File: config.mk
export PLATFORM = ihp-sg13g2
export DESIGN_NAME = catapult_softreg_responder
export DESIGN_NICKNAME = d
export VERILOG_FILES = /design/src/rtl/catapult_softreg_responder.sv
export SDC_FILE = /design/constraint.sdc
export NUM_CORES = 1
export LEC_CHECK = 0
export CORE_ASPECT_RATIO = 1.4
export CORE_MARGIN = 22
export CORE_UTILIZATION = 45
export DETAILED_ROUTE_END_ITERATION = 6
export DONT_BUFFER_PORTS = 1
export PLACE_DENSITY = 0.65
export SYNTH_ARGS = -nofsm -noshare
export SYNTH_HDL_FRONTEND = slang
export SYNTH_SLANG_ARGS = --single-unit
File: constraint.sdc
create_clock -name clock -period 3.95 [get_ports clock]
set_input_delay 0 -clock clock [delete_from_list [all_inputs] [get_ports clock]]
set_output_delay 0 -clock clock [all_outputs]
set_load 0.02 [all_outputs]
File: src/rtl/catapult_softreg_responder.sv
// Soft-register responder: small host-visible register file with a
// 2-entry read-response FIFO, ID/scratch/ctrl/status and two counters.
module catapult_softreg_responder #(
    parameter int SOFTREG_ADDR_WIDTH = 32,
    parameter int SOFTREG_DATA_WIDTH = 64,
    parameter logic [SOFTREG_DATA_WIDTH-1:0] ID_VALUE = 64'h0000_CA7A_0000_0001
) (
    input  logic                          clock,
    input  logic                          reset,
    input  logic                          io_softreg_req_valid,
    output logic                          io_softreg_req_ready,
    input  logic [SOFTREG_ADDR_WIDTH-1:0] io_softreg_req_bits_addr,
    input  logic [SOFTREG_DATA_WIDTH-1:0] io_softreg_req_bits_wdata,
    input  logic                          io_softreg_req_bits_wr,
    output logic                          io_softreg_resp_valid,
    input  logic                          io_softreg_resp_ready,
    output logic [SOFTREG_DATA_WIDTH-1:0] io_softreg_resp_bits_rdata,
    output logic [SOFTREG_DATA_WIDTH-1:0] ctrl_out,
    input  logic [SOFTREG_DATA_WIDTH-1:0] status_in
);
    localparam int AW = SOFTREG_ADDR_WIDTH;
    localparam int DW = SOFTREG_DATA_WIDTH;

    logic [1:0]    count_q, count_d;
    logic          head_q;
    logic [DW-1:0] fifo_q [2];
    logic [DW-1:0] scratch_q, ctrl_q, cyc_q, reqcnt_q;

    logic          accept, push, pop, wr_acc;
    logic          wr_ptr;
    logic [DW-1:0] rd_data;

    // Ready is forced low while in reset; count_q is cleared asynchronously.
    assign io_softreg_req_ready       = reset && (count_q != 2'd2);
    assign io_softreg_resp_valid      = (count_q != 2'd0);
    assign io_softreg_resp_bits_rdata = io_softreg_resp_valid ? fifo_q[head_q] : '0;
    assign ctrl_out                   = ctrl_q;

    assign accept = io_softreg_req_valid && io_softreg_req_ready;
    assign wr_acc = accept && io_softreg_req_bits_wr;
    assign push   = accept && !io_softreg_req_bits_wr;
    assign pop    = io_softreg_resp_valid && io_softreg_resp_ready;
    assign wr_ptr = head_q ^ count_q[0];

    always_comb begin
        count_d = count_q;
        if (push && !pop) begin
            count_d = count_q + 2'd1;
        end else if (pop && !push) begin
            count_d = count_q - 2'd1;
        end
    end

    always_comb begin
        rd_data = '1;
        case (io_softreg_req_bits_addr)
            AW'(0):  rd_data = ID_VALUE;
            AW'(1):  rd_data = scratch_q;
            AW'(2):  rd_data = ctrl_q;
            AW'(3):  rd_data = status_in;
            AW'(4):  rd_data = cyc_q;
            AW'(5):  rd_data = reqcnt_q;
            default: rd_data = '1;
        endcase
    end

    always_ff @(posedge clock or negedge reset) begin
        if (!reset) begin
            count_q   <= '0;
            head_q    <= 1'b0;
            fifo_q[0] <= '0;
            fifo_q[1] <= '0;
        end else begin
            count_q <= count_d;
            if (pop) begin
                head_q <= ~head_q;
            end
            if (push) begin
                fifo_q[wr_ptr] <= rd_data;
            end
        end
    end

    always_ff @(posedge clock or negedge reset) begin
        if (!reset) begin
            scratch_q <= '0;
            ctrl_q    <= '0;
            cyc_q     <= '0;
            reqcnt_q  <= '0;
        end else begin
            if (wr_acc && io_softreg_req_bits_addr == AW'(1)) begin
                scratch_q <= io_softreg_req_bits_wdata;
            end
            if (wr_acc && io_softreg_req_bits_addr == AW'(2)) begin
                ctrl_q <= io_softreg_req_bits_wdata;
            end
            if (wr_acc && io_softreg_req_bits_addr == AW'(4)) begin
                cyc_q <= '0;
            end else begin
                cyc_q <= cyc_q + DW'(1);
            end
            if (accept) begin
                reqcnt_q <= reqcnt_q + DW'(1);
            end
        end
    end
endmodule

# After elaboration in Yosys (flattened, before gate mapping)
# Index checks and enable logic that the tools add are counted.
# word_totals
regBits	387
input_bits	165
out_inout_bits	130
wordCells	53
# classes
add_sub_neg	4
n_lt_le_gt_ge	3
n_eq_ne	6
muxes	11
bitwise	4
n_reduce_logical	17
# op_table
operator	n
2-to-1 mux 64 bit	6
one-hot mux 64 bit (6 select lines)	1
adder 64 x 1 -> 64 bit, second input constant	2
bitwise mux 128 bit	1
demux 64 bit (select 1 bit)	1
== test 32 x 2 -> 1 bit, second input constant	2
== test 32 x 3 -> 1 bit, second input constant	2
== test 32 x 1 -> 1 bit, second input constant	1
logical NOT 32 bit	1
logical AND 1 bit	11
greater-or-equal comparator 2 bit, second input constant	2
2-to-1 mux 2 bit	2
NOT 1 -> 2 bit	2
nonzero test 2 bit	2
logical NOT 1 bit	3
adder 2 x 1 -> 2 bit, second input constant	1
less-than comparator 2 x 1 -> 1 bit, second input constant	1
!= test 2 bit, second input constant	1
subtractor 2 x 1 -> 2 bit, second input constant	1
NOT 1 bit	1
XOR 1 bit	1

# Longest topological paths before layout
# Gate-level depths: netlist (run 1).
# logic_depth
ltp_word	8
ltp_mapped	11
mapped_depth_nobuf	5

# Least setup slack after synthesis (run 1)
# Ideal clock, no wire load.
# synth_timing
path_kind	flip-flop to flip-flop
startpoint	reg reqcnt_q[20]
endpoint	reg reqcnt_q[57]
t_arrival_ns	1.238
required_ns	3.822
setup_slack_ns	2.584
stages_incl_launch_ff	11
synth_period_minus_slack_ns	1.366
cell_sequence	dfrbpq_1 > buf_2 > and4_1 > buf_2 > and4_1 > buf_1 > nand4_1 > buf_4 > buf_4 > nor3_1 > xnor2_1
# synth_between
elab_chain_cells	1
# synth_rtl
element	line	rtl
start, declared	27	logic [DW-1:0] scratch_q, ctrl_q, cyc_q, reqcnt_q;
start signal, assigned	103	reqcnt_q <= reqcnt_q + DW'(1);
adder 64 x 1 -> 64 bit	103	
# No other way between the ends.
# A chain may end at the register's enable or synchronous reset.

# Worst setup path after layout (run 1)
# layout_timing
startpoint	in reset
endpoint	reg ctrl_q[36] (netlist: ctrl_out[36])
# layout_between
elab_chain_cells	4
# layout_rtl
element	line	rtl
start, declared	9	input logic reset,
logical AND 1 bit	34	assign io_softreg_req_ready = reset && (count_q != 2'd2);
logical AND 1 bit	39	assign accept = io_softreg_req_valid && io_softreg_req_ready;
logical AND 1 bit	40	assign wr_acc = accept && io_softreg_req_bits_wr;
logical AND 1 bit	94	if (wr_acc && io_softreg_req_bits_addr == AW'(2)) begin
end signal, assigned	95	ctrl_q <= io_softreg_req_bits_wdata;
end, declared	27	
# No other way between the ends.

==> parameters.txt, run 1 <==
Parameter                              Value

Status
  Run status    finished with violations
  Violated checks    negative hold slack, max-fanout violations

Job
  Number of maximum-capacitance violations    0

Clocking
  Clock net sink count    387
  Clock tree from TritonCTS    done
  Max Root-Sink Buffers    3
  CTS clock-pin slew for the worst setup and hold paths    30 ps
  Number of clock buffers inserted by TritonCTS    58
  Htree depth    3
  Library cell used as clock root buffer    sg13g2_buf_16
  Clock insertion delay at the later pin of the skew report    290 ps
  Number of gates given a new drive strength after cts    0

Floorplanning
  Placeable core area    82950 um^2
  Tap Count    0
  Total die area    111100 um^2
  Effective utilization at floorplan    0.4526
  X dimension of the die    288.1 um
  Ports placed on the boundary    ~300
  Chip height    385.8 um
  Count of standard-cell rows    90

Synthesis
  Average instance area after synthesis    17.64 um^2
  Cells after synthesis    2128
  Syn Nets    2293
  Number of unique standard cell types used by synthesis    33
  Netlist area before placement    37550 um^2
  Count of warnings emitted by yosys    1
  Post-synthesis sequential area ratio    0.5050
  Most used flip-flop cell after synthesis    sg13g2_dfrbpq_1
  #FFs+latches synth    387

Detailed routing
  Post-detailed-routing wire length    82020 um
  Count of antenna-violating nets left after detailed routing    0
  Residual DRC count    0
  Routed vias/inst    approximately 7.1
  Iteration-0 DRC Markers    869
  DRT Pass-1 Iters    4
  Number of vias after detailed routing    about 15000
  Average wire length per cell after detail routing    38.02 um

GRT
  Number of antenna violations at the first check in global routing    0
  Grt total ovfl    0
  Wire length of the first global-routing pass    121200 um
  Via count of the first global-routing pass    15952
  Total Routing Usage GR    0.09492
  Maximum number of pins on one net before global-route repair    around 400

Placement
  Number of placed cells counting well taps    a little over 2000
  HPWL after DPL    61250 um
  RePlAce Congestion    between 0.5 and 0.6
  Cell area reported after detailed placement    between 30000 and 40000 um^2
  Number of port buffers    0

Worst setup path
  Classification of the worst setup path    input port to flop
  Worst path slowest cell    sg13g2_buf_8
  Buffers plus inverters on the worst setup path    5
  Maximum cell stage delay along the critical path    640 ps
  Sort of element at the end of the critical path    flop
  Crit-path leading delay family    buffers and inverters
  Crit Path Max Fanout    347
  Worst setup startpoint    reset
  Worst R2R End    ctrl_out[36]
  Crit path required time    4110 ps
  Startpoint Class    input port
  Cell occurring most often along the worst timing path    sg13g2_buf_1
  Data arrival, critical path    2710 ps
  Setup slack of the worst register-to-register path    1790 ps
  Depth of the most critical reg-to-reg path    8
  Reg-to-reg critical path startpoint    count_q[1]
  Chain of cells forming the critical path    buf_8 > nand2_1 > buf_2 > nor2_1 > nand2_2 > or4_1 > buf_1 > buf_1 > buf_1 > mux2_1

STA
  Setup repair after global routing missed its margin    false
  Normalized max-slew margin    0.4358
  Max-fanout violation count    2
  Slew @ Worst Pin    1415 ps
  Highest attainable clock frequency    roughly 390 MHz
  Post-route worst hold slack    -8.525 ps
  Share of the clock period used by the worst path    0.6471
  Final number of max-transition violations    0
  Sum Neg Setup Slack    0 ps
  Final Hold Vio Count    6
  Final setup skew    10.70 ps
  Final number of setup-violating endpoints    0
  Post-route minimum period    2556 ps

Layout
  FF+latch area    approximately 19000 um^2
  Number of inserted diodes    0
  Signed area change from the synthesized netlist to the final layout    7.036%
  Nets    about 2300
  Non-Filler Instances    around 2200
  Fin area    around 40000 um^2
  Area used by multi-input combinational logic    15730 um^2
  Fill cells    4606
  Share of layout cells above drive strength 1    0.04033

Pwr
  Power per cell area    between 200 and 300 nW/um^2
  Worst voltage drop across the vdd grid    5.567 mV
  Leakage power figure    2934 nW

Worst hold path
  Beginning of the worst hold path    io_softreg_req_bits_addr[2]
  Type of the most critical hold path    input port to flop
  WHS Endpoint    fifo_q[55]
  Hold Path Cell Cnt    3
## worst max path at each step
stage | to | slack (ps) | cells after the start
floorplan | reqcnt_q[57] | 2580 | 10
global placement | ctrl_out[43] | 1120 | 8
detailed placement | scratch_q[32] | 1070 | 8
CTS | scratch_q[37] | 1380 | 8
global route | scratch_q[37] | 500 | 10
finish | ctrl_out[36] | 1390 | 10
## cell type report
type | instances | area share
sequential | 387 | 0.4718
clock buffer | 66 | 0.07450
timing repair buffer | 225 | 0.05860
multi-input combinational | 1452 | 0.3915
inverter | 27 | 0.003657
## cells by family after synthesis
family,synth area share
mux,0.09666
buf+inv,0.07602
xor+xnor,0.04292
compound gates,0.1048
simple gates,0.1746
flops,0.5050
## per-layer routing
layer | routed length (um) | global-route usage | part of all wire
Metal5 | 0 | 0 | 0
Metal4 | 2626 | 0.002447 | 0.032
Metal3 | 39840 | 0.1625 | 0.49
Metal2 | 39550 | 0.2209 | 0.48
## synth_stat cells, types with 3 or more instances
library cell	instances	area (um^2)
sg13g2_nand2b_1	77	698.5
sg13g2_nor2_1	190	1379
sg13g2_nand3b_1	16	203.2
sg13g2_nand2_1	180	1306
sg13g2_nor3_1	26	235.9
sg13g2_o21ai_1	76	689.5
sg13g2_a21oi_1	229	2077
sg13g2_buf_2	77	698.5
sg13g2_a22oi_1	86	933.0
sg13g2_or3_1	19	241.3
sg13g2_and4_1	15	217.7
sg13g2_mux2_1	200	3629
sg13g2_nor3_2	3	48.99
sg13g2_buf_16	6	272.2
sg13g2_nor4_1	26	283.0
sg13g2_xnor2_1	69	1002
sg13g2_buf_4	13	188.7
sg13g2_a221oi_1	10	145.2
sg13g2_dfrbpq_1	387	18960
sg13g2_buf_1	145	1052
sg13g2_nand4_1	44	479.0
sg13g2_nor4_2	11	239.5
sg13g2_nor2b_1	15	136.1
sg13g2_xor2_1	42	609.6
sg13g2_a21o_1	7	88.91
sg13g2_inv_1	27	147.0
sg13g2_buf_8	21	495.3
sg13g2_nand3_1	63	571.5
sg13g2_and2_1	26	235.9
sg13g2_or4_1	6	87.09
sg13g2_and3_1	12	152.4
## registers in the layout (all words and copies together) (netlist names)
name and cells:
scratch_q 64, cyc_q 64, ctrl_out 64, head_q 1, reqcnt_q 64, count_q 2
fifo_q 128
## tightest hold or removal path, stage by stage
cell,delay [ps]
sg13g2_o21ai_1,80
sg13g2_nand2_1,80
sg13g2_a21oi_1,70
## metrics by stage
stage	power, W	setup WS, ps	utilization
2_1_floorplan	0.006976	2584	-
3_3_place_gp	0.007385	1117	0.4329
3_5_place_dp	0.007410	1068	0.4329
4_1_cts	0.01107	1377	0.4831
5_1_grt	0.01146	495.2	0.4844
6_report	0.01104	1394	0.4844
## repair_timing
item,4_1_cts,5_1_grt
endpoints found under the hold margin,148,42
hold buffers,72,2
setup buffers,0,3
setup endpoints to repair,0,338
## placed cells by master (no fill, tap or decap), types with 42 or more instances in the layout
master / count
sg13g2_a21oi_1: 229
sg13g2_a22oi_1: 86
sg13g2_buf_1: 147
sg13g2_buf_16: 67
sg13g2_dfrbpq_1: 387
sg13g2_dlygate4sd3_1: 73
sg13g2_mux2_1: 200
sg13g2_nand2_1: 180
sg13g2_nand2b_1: 77
sg13g2_nand3_1: 63
sg13g2_nand4_1: 44
sg13g2_nor2_1: 190
sg13g2_o21ai_1: 76
sg13g2_xnor2_1: 69
sg13g2_xor2_1: 42
## power breakdown
part / switching [W] / total, W / internal (W)
logic: 0.00112 / 0.00161 / 0.000487
clock network: 0.00118 / 0.00361 / 0.00242
registers: 0.000151 / 0.00582 / 0.00567
total: 0.00245 / 0.0110 / 0.00858
(Power assumes the default switching activity.)
==> run 2, diff against run 1 <==
clock period = 2.4 ns   (was 3.95 ns; I/O delays follow)
==> parameters.txt, run 2 (synthesized netlist as in run 1, its figures left out) <==
Parameter                              Value

Status
  Run status    finished with violations
  Violated checks    negative hold slack

Worst setup path
  Chain of cells forming the critical path    nand4_1 > nor4_2 > nand4_1 > buf_1 > buf_1 > or3_1 > a21oi_1
  Data arrival, critical path    1970 ps
  Worst path slowest cell    sg13g2_nand4_1
  Maximum cell stage delay along the critical path    approximately 300 ps
  Crit Path Max Fanout    8
  Startpoint Class    flop
  Classification of the worst setup path    flop to flop
  Sort of element at the end of the critical path    flop
  Crit path required time    approximately 2600 ps

Detailed routing
  Routed vias/inst    7.041
  DRT Pass-1 Iters    6
  Number of vias after detailed routing    15294
  Count of antenna-violating nets left after detailed routing    0
  Residual DRC count    0
  Iteration-0 DRC Markers    927
  Post-detailed-routing wire length    82470 um
  Average wire length per cell after detail routing    37.97 um

Pwr
  Clock network power share    0.330
  Net switching component of the power    0.003982 W
  Int Power    0.01412 W
  Logic pwr share    0.141
  Share of total power consumed by net switching    0.2199
  Sequential Power Share    0.529
  Worst voltage drop across the vdd grid    13.38 mV
  Total power of the final layout    0.01810 W
  Leakage power figure    2920 nW
  Power per cell area    448.2 nW/um^2

Floorplanning
  X dimension of the die    288.1 um
  Placeable core area    82950 um^2
  Total die area    about 110000 um^2
  Tap Count    0
  Count of standard-cell rows    90
  Chip height    385.8 um
  Effective utilization at floorplan    0.4526
  Ports placed on the boundary    295

STA
  Sum Neg Setup Slack    0 ps
  Final setup skew    ~17 ps
  Final Hold Vio Count    16
  Post-route worst hold slack    -109.0 ps
  Final number of max-transition violations    0
  Max-fanout violation count    0
  Share of the clock period used by the worst path    0.7540
  Worst setup margin    590.4 ps
  Final number of setup-violating endpoints    0
  Highest attainable clock frequency    552.6 MHz
  Post-route minimum period    1810 ps
  Normalized max-slew margin    0.6400
  Slew @ Worst Pin    902.7 ps
  Setup repair after global routing missed its margin    false

Placement
  Number of port buffers    0
  RePlAce Congestion    0.5864
  Setup slack at placement    between 300 and 400 ps
  HPWL after DPL    roughly 62000 um

Layout
  Post-layout utilization of the core    0.4870
  Number of inserted diodes    0
  Flip-flop count of the largest register after layout    around 130
  Signed area change from the synthesized netlist to the final layout    7.592%
  Nets    between 2000 and 2500
  Most frequent standard cell in the layout excluding fill and tap cells    sg13g2_dfrbpq_1
  Most flop-heavy register    fifo_q
  Share of layout cells above drive strength 1    0.05203
  Highest-count cells in the layout ignoring fill and taps    sg13g2_dfrbpq_1 (387), sg13g2_a21oi_1 (229), sg13g2_mux2_1 (200)

GRT
  Wire length of the first global-routing pass    between 100000 and 150000 um
  Maximum number of pins on one net before global-route repair    390
  Via count of the first global-routing pass    15835
  Number of antenna violations at the first check in global routing    0
  Grt total ovfl    0
  Total Routing Usage GR    0.09514

Clocking
  Library cell used as clock root buffer    sg13g2_buf_16
  Setup fix buffers added after clock tree synthesis    0
  Clock net sink count    about 390
  Htree depth    3
  Clock tree from TritonCTS    done
  Number of clock buffers inserted by TritonCTS    58
  Max Root-Sink Buffers    3
  Clock insertion delay at the later pin of the skew report    290 ps
  CTS clock-pin slew for the worst setup and hold paths    roughly 30 ps

Worst hold path
  Type of the most critical hold path    input port to async pin

Job
  Number of maximum-capacitance violations    0
==> run 2: cell types whose count changed in the layout (fill, tap and decap cells not counted) <==
cell                  change
sg13g2_buf_2             +15
sg13g2_buf_8              +8
sg13g2_buf_1              -5
sg13g2_dlygate4sd3_1      -5
sg13g2_buf_4              +3
sg13g2_buf_16             -1
sg13g2_nand2_1            -1
sg13g2_nand2_2            +1
==> run 2: final cells by class <==
cell class / count / area (um^2)
Clock buffer: 66 / 2994
Timing Repair Buffer: 240 / 2560
Inverter: 27 / 147.0
Sequential cell: 387 / 18960
Multi-Input combinational cell: 1452 / 15740
Fill cell: 4631 / 42560
==> run 2: metal layers <==
layer / routed length (um) / vias to the layer above / GRT usage
Metal1: - / 7710 / -
Metal3: 39860 / 335 / 0.1623
Metal2: 40450 / 7247 / 0.2242
Metal5: 29 / - / 0
Metal4: 2126 / 2 / 0.0003883
==> run 2: worst paths after layout <==
kind / start / end / slack, ps / cells after the start
hold reg to reg: reqcnt_q[63] / reqcnt_q[63] / 280 / 1
max in group asynchronous: reset / ctrl_out[8] / 1890 / 0
min in group clock: io_softreg_req_bits_addr[1] / fifo_q[22] / 30 / 4
setup / recovery: cyc_q[0] / cyc_q[58] / 590 / 7
hold / removal: reset / ctrl_out[49] / -110 / 0
setup reg to reg: cyc_q[0] / cyc_q[58] / 590 / 7
==> run 2: through the flow <==
step / cells / area, um^2
floorplan: 2128 / 37550
global placement: 2037 / 36280
detailed placement: 2037 / 36280
CTS: 2170 / 40370
global route: 2172 / 40400
finish: 2172 / 40400
==> run 2: repair_timing <==
action / 4_1_cts / 5_1_grt
gates resized for setup: 0 / 1
hold buffers: 67 / 1
endpoints found under the hold margin: 151 / 2
setup endpoints to repair: 0 / 7
==> run 2: worst max-delay path, delay by kind of cell, from the launching register on <==
kind | cells | cell delay [ps]
buffers and inverters | 2 | 380
AND/OR/NAND/NOR | 4 | 970
AO/OA/AOI/OAI | 1 | 70
flip-flops | 1 | 270
==> run 2: power groups by stage <==
stage          registers, W  clock network, W  logic (W)
6_report            0.00958           0.00598    0.00255
5_1_grt             0.00965           0.00622    0.00289
4_1_cts             0.00958           0.00600    0.00264
3_5_place_dp        0.00965                 0    0.00253
3_3_place_gp        0.00964                 0    0.00249
2_1_floorplan       0.00953                 0    0.00195
==> run 3, diff against run 2 <==
ABC_AREA = 1   (was default)
PLACE_DENSITY = 0.68   (was 0.65)
clock period = 1.46 ns   (was 2.4 ns; I/O delays follow)
==> parameters.txt, run 3 <==
Parameter                              Value

Pwr
  Worst voltage drop across the vdd grid    9.522 mV
  Clock network power share    0.295
  Sequential Power Share    0.503
  Share of total power consumed by net switching    0.2248
  Logic pwr share    0.202
  Power per cell area    about 700 nW/um^2
  Net switching component of the power    0.007499 W
  Leakage power figure    roughly 2200 nW
  Int Power    0.02586 W

Placement
  HPWL after DPL    65400 um
  Number of placed cells counting well taps    2556
  Number of port buffers    0
  RePlAce Congestion    roughly 0.58

Layout
  Most frequent standard cell in the layout excluding fill and tap cells    sg13g2_dfrbpq_1
  Highest-count cells in the layout ignoring fill and taps    sg13g2_dfrbpq_1 (382), sg13g2_buf_1 (379), sg13g2_nand2_1 (269)
  Area used by multi-input combinational logic    between 10000 and 15000 um^2
  Most flop-heavy register    fifo_q
  Nets    2987
  Number of inserted diodes    0
  Fill cells    3578
  FF+latch area    18970 um^2
  Share of layout cells above drive strength 1    0.2026
  Flip-flop count of the largest register after layout    128
  Signed area change from the synthesized netlist to the final layout    36.95%
  Non-Filler Instances    2828

Worst setup path
  Sort of element at the end of the critical path    flop
  Worst setup startpoint    cyc_q[0]
  Reg-to-reg critical path startpoint    cyc_q[0]
  Startpoint Class    flop
  Classification of the worst setup path    flop to flop
  Crit path required time    1630 ps
  Data arrival, critical path    2880 ps
  Crit Path Max Fanout    3

Detailed routing
  Iteration-0 DRC Markers    1235
  Post-route Metal2 wirelength    46680 um
  Top routing layer in use    Metal5
  Count of antenna-violating nets left after detailed routing    0
  DRT Pass-1 Iters    7
  Residual DRC count    0
  Wire length on Metal4    4873 um
  Routed vias/inst    6.449
  Amount of wire on Metal3 after detailed routing    39490 um
  Average wire length per cell after detail routing    around 32 um
  Number of vias after detailed routing    18239
  Post-detailed-routing wire length    91050 um

STA
  Post-route minimum period    2706 ps
  Final setup skew    10.91 ps
  Slew @ Worst Pin    between 500 and 600 ps
  Worst setup margin    -1246 ps
  Final number of setup-violating endpoints    162
  Sum Neg Setup Slack    -65080 ps
  Highest attainable clock frequency    369.6 MHz
  Share of the clock period used by the worst path    1.853
  Post-route worst hold slack    -104.3 ps
  Setup repair after global routing missed its margin    true
  Final number of max-transition violations    0
  Max-fanout violation count    0
  Normalized max-slew margin    0.7659
  Final Hold Vio Count    32

Synthesis
  Netlist area before placement    34640 um^2
  Most used flip-flop cell after synthesis    sg13g2_dfrbpq_1
  Cells taking the most area after synthesis    sg13g2_dfrbpq_1 (55%), sg13g2_nand2_1 (6.9%), sg13g2_o21ai_1 (5.2%)
  Library cell occupying the most area in the post-synthesis netlist    sg13g2_dfrbpq_1
  Count of warnings emitted by yosys    1
  Post-synthesis sequential area ratio    0.5474
  Number of unique standard cell types used by synthesis    29
  Post-synth top cells    sg13g2_dfrbpq_1 (387), sg13g2_nand2_1 (328), sg13g2_inv_1 (250)
  Average instance area after synthesis    16.01 um^2
  Top cell type's share of synthesized area    0.5474
  Syn Nets    2328
  Most instantiated library cell after synthesis    sg13g2_dfrbpq_1
  #FFs+latches synth    around 390
  Cells after synthesis    2163

Clocking
  Clock insertion delay at the later pin of the skew report    290 ps
  CTS clock-pin slew for the worst setup and hold paths    around 20 ps
  Clock tree from TritonCTS    done
  Max Root-Sink Buffers    3
  Htree depth    3
  Number of buffers added to fix hold violations after cts    118
  Library cell used as clock root buffer    sg13g2_buf_16
  Number of clock buffers inserted by TritonCTS    58
  Clock net sink count    slightly below 400

Floorplanning
  Ports placed on the boundary    295
  Effective utilization at floorplan    0.4549
  Count of standard-cell rows    86
  Tap Count    0
  Placeable core area    76150 um^2
  X dimension of the die    around 280 um
  Total die area    103700 um^2
  Chip height    approximately 370 um

Status
  Violated checks    negative hold slack, negative setup slack
  Run status    finished with violations

GRT
  Total Routing Usage GR    0.1132
  Grt total ovfl    0
  Number of antenna violations at the first check in global routing    0
  Wire length of the first global-routing pass    136500 um
  Maximum number of pins on one net before global-route repair    389
  Via count of the first global-routing pass    between 15000 and 20000

Worst hold path
  Type of the most critical hold path    input port to async pin

Job
  Number of maximum-capacitance violations    0
==> run 3: cell types whose count changed after synthesis, sizes merged, moves of 31 or more <==
cell / delta
nand2: +152
nand2b: -74
a221oi: +49
nand3: -31
a22oi: +43
o21ai: +124
mux2: -144
nand4: +34
inv: +223
a21oi: -171
buf: -78
nor3: +60
==> run 3: worst max-delay path: stages (launching register included) <==
cell,delay (ps)
sg13g2_dfrbpq_2,190
sg13g2_nand2_2,70
sg13g2_nor3_2,140
sg13g2_nand4_1,150
sg13g2_buf_2,130
sg13g2_nor3_2,80
sg13g2_nand4_1,150
sg13g2_nor3_2,110
sg13g2_nand4_1,100
sg13g2_buf_2,110
sg13g2_nor3_2,110
sg13g2_buf_2,130
sg13g2_buf_2,80
sg13g2_nand2_2,60
sg13g2_nor2_2,70
sg13g2_and3_1,140
sg13g2_and2_1,120
sg13g2_nand2_2,80
sg13g2_nor2_2,90
sg13g2_nand3_1,140
sg13g2_nor2_2,150
sg13g2_and3_1,150
sg13g2_nor3_2,40
==> run 3: power by group through the flow <==
stage                     clock (W)  combinational, W  sequential [W]
after floorplan                   0           0.00351          0.0167
after global placement            0           0.00583          0.0168
after detailed placement          0           0.00592          0.0169
after CTS                   0.00984           0.00636          0.0168
after global routing         0.0102           0.00735          0.0169
final                       0.00983           0.00675          0.0168
==> run 3: through the flow <==
step / worst slack, ps / util / power (W) / area [um^2]
finish: -1246 / 0.6230 / 0.03336 / 47440
global placement: -1050 / 0.5173 / 0.02267 / 39390
CTS: -1073 / 0.6035 / 0.03298 / 45960
floorplan: -1057 / - / 0.02026 / 34950
global route: -1507 / 0.6230 / 0.03448 / 47440
detailed placement: -1156 / 0.5173 / 0.02281 / 39390
==> run 3: area by class of cell <==
| type | count | area share |
|---|---|---|
| Multi-Input combinational cell | 1342 | 0.2916 |
| Sequential cell | 387 | 0.3998 |
| Clock buffer | 66 | 0.06311 |
| Timing Repair Buffer | 783 | 0.2156 |
| Inverter | 250 | 0.02991 |
==> run 3: metal layers <==
metal / track usage / vias to the layer above
Metal3: 0.1733 / 741
Metal1: - / 8965
Metal2: 0.2861 / 8529
Metal4: 0.005398 / 4
Metal5: 0 / -
==> run 3: what timing repair did <==
| item | CTS | global route |
|---|---|---|
| gates resized for setup | 104 | 285 |
| setup endpoints to repair | 362 | 416 |
| gates cloned | 0 | 0 |
| pin swaps | 49 | 70 |
| setup buffers | 201 | 76 |
| hold endpoints to repair | 230 | 1 |
==> run 3: cells by family after synthesis <==
group,after synthesis,share of synthesized area
XOR/XNOR,64,0.02682
multiplexers,56,0.02934
AO/OA/AOI/OAI,447,0.1331
buffers and inverters,434,0.07827
AND/OR/NAND/NOR,775,0.1851
flip-flops,387,0.5474
==> run 3: path summary, 6_finish.rpt <==
check	endpoint	slack, ps	depth (start not counted)
max	cyc_q[61]	-1250	22
min	ctrl_out[32]	-100	0
max reg2reg	cyc_q[61]	-1250	22
min reg2reg	reqcnt_q[63]	280	1
max in group asynchronous	fifo_q[124]	1160	0
min in group clock	fifo_q[27]	40	5
